$ cat src/rtl/stereolbm_axis_cambm_deadlock_reporter.sv
// Qualifies the HLS deadlock monitor's block output over a programmable run length, then latches a
// sticky deadlock flag, pulses an interrupt and snapshots process/AXIS stall status with a timestamp.
module stereolbm_axis_cambm_deadlock_reporter #(
    parameter int N_PROC = 17,
    parameter int N_AXIS = 7,
    parameter int CNT_W  = 16,
    parameter int TS_W   = 32
) (
    input  logic              clock,
    input  logic              reset,
    input  logic              block_in,
    input  logic [N_PROC-1:0] proc_stop_vec,
    input  logic [N_AXIS-1:0] axis_block_sigs,
    input  logic              cfg_enable,
    input  logic [CNT_W-1:0]  cfg_threshold,
    input  logic              clear_pulse,
    output logic              deadlock_flag,
    output logic              deadlock_irq,
    output logic [1:0]        state_o,
    output logic [N_PROC-1:0] snap_proc_vec,
    output logic [N_AXIS-1:0] snap_axis_vec,
    output logic [TS_W-1:0]   snap_timestamp,
    output logic [7:0]        event_count
);

    typedef enum logic [1:0] {
        ST_IDLE     = 2'd0,
        ST_SUSPECT  = 2'd1,
        ST_DEADLOCK = 2'd2
    } state_t;

    state_t            state_q;
    state_t            state_d;
    logic [CNT_W-1:0]  run_q;
    logic [CNT_W-1:0]  run_d;
    logic [CNT_W-1:0]  thr_eff;
    logic [CNT_W:0]    run_inc;
    logic [CNT_W-1:0]  run_sat;
    logic              qualify;
    logic              detect;
    logic              irq_q;
    logic [TS_W-1:0]   ts_q;

    // A clear cycle is never a qualifying cycle, even while block_in stays high.
    assign qualify = cfg_enable & block_in & ~clear_pulse;
    assign thr_eff = (cfg_threshold == '0) ? CNT_W'(1) : cfg_threshold;
    assign run_inc = {1'b0, run_q} + {{CNT_W{1'b0}}, 1'b1};
    assign run_sat = run_inc[CNT_W] ? {CNT_W{1'b1}} : run_inc[CNT_W-1:0];

    always_ff @(posedge clock or posedge reset) begin
        if (reset) begin
            state_q <= ST_IDLE;
            run_q   <= '0;
        end else begin
            state_q <= state_d;
            run_q   <= run_d;
        end
    end

    // The encoding 2'b11 is unreachable and falls into the default (IDLE) branch.
    always_comb begin
        state_d = state_q;
        run_d   = run_q;
        detect  = 1'b0;
        case (state_q)
            ST_SUSPECT: begin
                if (!qualify) begin
                    state_d = ST_IDLE;
                    run_d   = '0;
                end else if (run_inc >= {1'b0, thr_eff}) begin
                    state_d = ST_DEADLOCK;
                    run_d   = run_sat;
                    detect  = 1'b1;
                end else begin
                    run_d = run_sat;
                end
            end
            ST_DEADLOCK: begin
                if (clear_pulse) begin
                    state_d = ST_IDLE;
                    run_d   = '0;
                end
            end
            default: begin
                state_d = ST_IDLE;
                run_d   = '0;
                if (qualify) begin
                    run_d = CNT_W'(1);
                    if (thr_eff == CNT_W'(1)) begin
                        state_d = ST_DEADLOCK;
                        detect  = 1'b1;
                    end else begin
                        state_d = ST_SUSPECT;
                    end
                end
            end
        endcase
    end

    always_ff @(posedge clock or posedge reset) begin
        if (reset) begin
            ts_q <= '0;
        end else begin
            ts_q <= ts_q + TS_W'(1);
        end
    end

    // Snapshots and the event counter only move on detection; clear_pulse leaves them alone.
    always_ff @(posedge clock or posedge reset) begin
        if (reset) begin
            irq_q          <= 1'b0;
            snap_proc_vec  <= '0;
            snap_axis_vec  <= '0;
            snap_timestamp <= '0;
            event_count    <= '0;
        end else begin
            irq_q <= detect;
            if (detect) begin
                snap_proc_vec  <= proc_stop_vec;
                snap_axis_vec  <= axis_block_sigs;
                snap_timestamp <= ts_q;
                if (event_count != 8'hFF) begin
                    event_count <= event_count + 8'd1;
                end
            end
        end
    end

    assign deadlock_flag = (state_q == ST_DEADLOCK);
    assign deadlock_irq  = irq_q;
    assign state_o       = state_q;

endmodule

$ cat config.mk
export PLATFORM = asap7
export DESIGN_NAME = stereolbm_axis_cambm_deadlock_reporter
export DESIGN_NICKNAME = d
export VERILOG_FILES = /design/src/rtl/stereolbm_axis_cambm_deadlock_reporter.sv
export SDC_FILE = /design/constraint.sdc
export NUM_CORES = 1
export LEC_CHECK = 0
export BUFFER_PORTS_ARGS = -buffer_cell BUFx2_ASAP7_75t_R
export CAP_MARGIN = 5
export CORE_MARGIN = 1.5
export CORE_UTILIZATION = 40
export CORNER = TC
export DETAILED_ROUTE_END_ITERATION = 7
export PLACE_DENSITY_LB_ADDON = 0.15
export SLEW_MARGIN = 20
export SYNTH_ARGS = -nofsm -noshare
export SYNTH_HDL_FRONTEND = slang
export SYNTH_SLANG_ARGS = --single-unit
$ cat constraint.sdc
# times in ps, capacitances in fF
create_clock -name clock -period 731 [get_ports clock]
set_input_delay 73.1 -clock clock [delete_from_list [all_inputs] [get_ports clock]]
set_output_delay 73.1 -clock clock [all_outputs]
set_load 5 [all_outputs]
Word level (Yosys, flattened, before mapping)
Index checks and enable logic that the tools add are counted.

word-level totals
  register bits after elaboration = 115
  bits of input ports = 45

operators by class
  add/subtract/negate cells = 3
  $lt $le $gt $ge = 1
  equal/unequal tests = 6
  mux-type cells = 17
  bitwise operators = 3
  reduce and logical (&&, ||, !) cells = 3

operators with widths
  operator                                        count
  two-way mux 16 bit                              4
  adder 32 x 1 -> 32 bit, second input constant   1
  case mux 16 bit (2 select lines)                1
  adder 16 x 1 -> 17 bit, second input constant   1
  greater-or-equal comparator 17 x 16 -> 1 bit    1
  == test 16 x 1 -> 1 bit, second input constant  1
  zero test 16 bit                                1
  two-way mux 2 bit                               5
  adder 8 x 1 -> 8 bit, second input constant     1
  inequality test 8 bit, second input constant    1
  two-way mux 1 bit                               5
  case mux 2 bit (2 select lines)                 1
  AND reduction 2 bit                             2
  inequality test 3 bit, second input constant    1
  bitwise AND 1 bit                               2
  == test 2 x 1 -> 1 bit, second input constant   1
  == test 2 bit, second input constant            1
  inequality test 2 bit, second input constant    1
  case mux 1 bit (2 select lines)                 1
  inverter 1 bit                                  1

Depth between registers and ports, before layout
  depth in word-level cells = 7
  mapped depth = 18
  mapped depth without buffers = 13

Worst setup path after synthesis
No wires, ideal clock.

  kind = reg-to-reg
  start = reg run_q[1]
  end = reg snap_timestamp[25]
  library setup time = 25.8 ps
  arrival = 556.1 ps
  path slack = 149.1 ps
  cell stages (with the launch flop) = 18
  path buffers = 5
  cell sequence = DFFASRHQNx1 BUFx2 OR5x1 BUFx3 NOR3x1 AND3x1 BUFx2 FAx1 AO21x1 AO31x2 AOI211x1 AO221x1 AO32x1 AO21x1 BUFx2 BUFx2 AND3x1 AOI21x1

on the way
  longest elaborated chain between the ends = 5

RTL lines
  item                                          line  source
  from (decl)                                   34    logic [CNT_W-1:0] run_q;
  from (signal assigned)                        56    run_q <= run_d;
  adder 16 x 1 -> 17 bit                        47    assign run_inc = {1'b0, run_q} + {{CNT_W{1'b0}}, 1'b1};
  greater-or-equal comparator 17 x 16 -> 1 bit  70    end else if (run_inc >= {1'b0, thr_eff}) begin
  two-way mux 1 bit                             70
  two-way mux 1 bit                             67    if (!qualify) begin
  case mux 1 bit (2 select lines)               65    case (state_q)
  to (signal assigned)                          121   snap_timestamp <= ts_q;
  to (decl)                                     22    output logic [TS_W-1:0] snap_timestamp,

Every way passes these cells.
A chain may end at the register's enable or synchronous reset.

Worst setup path in the final report
  start = reg run_q[0]
  end = reg snap_proc_vec[8]

on the way
  longest elaborated chain between the ends = 5

RTL lines
  item                                          line  source
  adder 16 x 1 -> 17 bit                        47
  greater-or-equal comparator 17 x 16 -> 1 bit  70
  two-way mux 1 bit                             70
  two-way mux 1 bit                             67
  case mux 1 bit (2 select lines)               65
  to (signal assigned)                          119   snap_proc_vec <= proc_stop_vec;
  to (decl)                                     20    output logic [N_PROC-1:0] snap_proc_vec,

Every way passes these cells.

==> flow_summary.toml <==
[power]
clockPowerShare = 0.583
p_switching_mw = 0.105
power.density_nw_per_um2 = 3110
p_int_mw = 0.247
power_frac_comb = 0.068
vdd_drop_max_mv = 1.30
p_leak_nw = 92.9
p_seq_frac = 0.349
p_sw_frac = 0.297

[synthesis]
synth_comb_area_leader = "compound AO/OA/AOI/OAI gates"
synth_cell_types = 33
synth_xor_area_frac = 0.0796
syn_avg_cell_area_sq_um = 0.147
ys_seq_elements = 115
synthAdderAreaFrac = 0.00645
synth_compound_area_frac = 0.211
synth_area_sq_um = 92.6
yosysWarnings = 1
yosys.area_share.simple = 0.159
ys_seq_area_frac = 0.471
synthCells = 632

[cts]
cts.path.max_buffers = 2
cts-root-buf = "BUFx4"
htree_levels = 4
cts.clk_slew.worst_paths_ps = 15
ctsResizeCount = 0
cts_sinks = 115
cts_tree = "built"
numCtsBuffers = 17
postCtsHoldBufs = 0
postCtsSetupBuffers = 0
worst_skew_pair.late_latency_ps = 84

[global_routing]
grt-ovfl-total = 0
first_global_vias = 5955
grt_max_degree = 68
grt_pass1_wl_um = 3050
grt.total_usage = 0.0708

[route]
wl_per_cell_um = 1.98
drcViolationCount = 0
highest_layer = "M5"
drt-m2-wl_um = 764
drt_iter0_markers = 151
num_vias = 6562
dr_wl_m3_um = 903
antenna_left = 0
via_per_inst = 6.75
finalWirelength_um = 1920
drt-pass1-iter-count = 3
m4WireLength_um = 195

[worst_setup_path]
critPathSlowestCell = "DFFASRHQNx1"
start_kind = "flop"
path_max_fanout = 35
critPathArrivalTime_ps = 680
r2r_end = "snap_proc_vec[8]$_DFFE_PP0P_"
cp_cell_sequence = "OR5x1 -> NOR3x1 -> AND3x1 -> FAx1 -> AO21x1 -> AO31x2 -> AOI211x1 -> AO221x1 -> AO32x1 -> AO21x2 -> NAND2x1 -> BUFx3 -> OA21x2"
cpPeakStageDelay_ps = 90
r2r_start = "run_q[0]$_DFFE_PP0P_"
crit_type = "reg2reg"
cp-end-kind = "flop"
cp_num_buf_inv = 1
r2r_cells = 13
critical-path-top-delay-family = "compound AO/OA/AOI/OAI gates"
required_ps = 795
reg2reg_slack_ps = 115

[timing]
tightest_slew_ps = 219
fin_skew_ps = 7.38
finalSetupViolations = 0
fin_crit_sh = 0.843
slew_violations = 0
period_needed_ps = 616
fmax_ghz = 1.62
fin_setup_tns_ps = 0
slew_headroom = 0.315
hold_violations = 0
rsz0062_at_grt = "no"

[cells_and_area]
nets = 895
drive_gt1_frac = 0.326
area_delta_synth_final_pct = 22.1
stdcell_area_sq_um = 113
diodes = 0

[hold_path]
min_from = "proc_stop_vec[11]"
holdPathStages = 2
holdCritPathClass = "in2reg"
holdPathEnd = "snap_proc_vec[11]$_DFFE_PP0P_"

[placed_design]
portBuffers = 112
place_congestion = 0.562
dp.final_hpwl_um = 1390
placed_area_sq_um = 107

[flow_run]
max_cap_viol_count = 0

[status]
status = "finished clean"

[floorplan]
io_pins = 113
fp.dieArea_sq_um = 332
core_area_sq_um = 225
rows = 55
die_x_um = 18.2
initial_core_util = 0.411
die_h_um = 18.2
metrics by stage:
stage               setup slack (ps)  cells   util  power [mW]  hold WS (ps)
floorplan                        149    746      -       0.142          56.1
global placement                 128    938  0.475       0.149          57.6
detailed placement               116    938  0.475       0.149          58.3
CTS                              111    970  0.500       0.355          10.9
global route                    98.3    972  0.502       0.363          5.38
finish                           115    972  0.502       0.352          11.1
kinds of logic (layout without fill, tap and decap cells):
kind of cell,Yosys count,count (layout)
compound gates,178,178
simple gates,159,159
buf+inv,129,245
flops,115,115
xor+xnor,46,46
fa+ha+maj,4,4
other cells,1,115
power groups by stage:
stage | clock [mW] | sequential, mW | combinational [mW]
final | 0.205 | 0.123 | 0.0239
after CTS | 0.208 | 0.123 | 0.0236
after detailed placement | 0 | 0.126 | 0.0235
after floorplan | 0 | 0.126 | 0.0163
after global routing | 0.215 | 0.123 | 0.0254
after global placement | 0 | 0.126 | 0.0234
cells in the final DEF (no fill, tap or decap), types with 4 or more instances in the layout:
master | synthesis | routed
NOR3x1 | 5 | 5
OAI21x1 | 19 | 19
OA21x2 | 37 | 37
AND3x1 | 48 | 48
AO22x1 | 6 | 6
NAND2x1 | 12 | 12
AND4x1 | 5 | 5
XOR2x2 | 29 | 29
BUFx2 | 32 | 113
NOR2x1 | 14 | 14
AOI21x1 | 37 | 37
AND2x2 | 19 | 19
OR4x1 | 16 | 16
OR3x1 | 21 | 21
AO21x1 | 57 | 55
DFFASRHQNx1 | 115 | 115
AO32x1 | 5 | 5
OA211x2 | 4 | 4
OR2x2 | 13 | 13
AOI211x1 | 4 | 4
TIEHIx1 | 1 | 115
BUFx3 | 3 | 4
INVx1 | 94 | 93
XNOR2x2 | 17 | 17
BUFx10 | 0 | 17
INVx3 | 0 | 4
OR5x1 | 4 | 4
layout make-up:
class / instances / area, sq um
Clock inverter: 12 / 1.78
Sequential cell: 115 / 43.6
Clock buffer: 20 / 3.82
Inverter: 94 / 4.14
Fill cell: 1151 / 112
Timing Repair Buffer: 119 / 9.24
Multi-Input combinational cell: 387 / 42.3
Tie cell: 115 / 5.03
Tap cell: 110 / 3.21
worst max-delay path by stage:
stage	start	to	cells after the start
after floorplan	run_q[1]$_DFFE_PP0P_	snap_timestamp[25]$_DFFE_PP0P_	17
after global placement	run_q[1]$_DFFE_PP0P_	snap_axis_vec[2]$_DFFE_PP0P_	13
after detailed placement	run_q[0]$_DFFE_PP0P_	snap_axis_vec[1]$_DFFE_PP0P_	13
after CTS	run_q[0]$_DFFE_PP0P_	snap_proc_vec[2]$_DFFE_PP0P_	13
after global routing	run_q[0]$_DFFE_PP0P_	snap_axis_vec[3]$_DFFE_PP0P_	13
final	run_q[0]$_DFFE_PP0P_	snap_proc_vec[8]$_DFFE_PP0P_	13
metal layers:
layer / track usage / vias up
M1: - / 2445
M2: 0.171 / 3658
M3: 0.135 / 398
M4: 0.0224 / 61
M5: 0.0202 / 0
M6: 0 / 0
M7: 0 / -
flip-flops by register name (all words and copies together) (netlist names):
register,flops
snap_timestamp,32
run_q,16
snap_axis_vec,7
ts_q,32
snap_proc_vec,17
state_o,2
event_count,8
deadlock_irq,1
cells in the mapped netlist (all sizes together):
master / n / area share
BUF: 35 / 0.028
AO221: 3 / 0.0047
AO32: 5 / 0.0063
AO22: 6 / 0.0085
OA31: 1 / 0.0024
AND2: 19 / 0.018
NOR3: 5 / 0.0087
OR3: 21 / 0.020
AND5: 2 / 0.0025
MAJ: 3 / 0.0042
OAI21: 19 / 0.024
AND4: 5 / 0.0055
AOI21: 37 / 0.047
OA21: 37 / 0.041
OR4: 16 / 0.018
XOR2: 29 / 0.050
AO31: 2 / 0.0050
FA: 1 / 0.0022
TIEHI: 1 / 0.00047
DFFASRHQN: 115 / 0.47
OR5: 4 / 0.0050
NAND2: 12 / 0.011
AOI211: 4 / 0.0076
OR2: 13 / 0.012
OA211: 4 / 0.0050
XNOR2: 17 / 0.029
AO21: 57 / 0.054
OAI22: 1 / 0.0016
AND3: 48 / 0.045
INV: 94 / 0.044
AO211: 2 / 0.0050
NOR2: 14 / 0.013
Note: power is estimated with default switching activity, not from simulation.
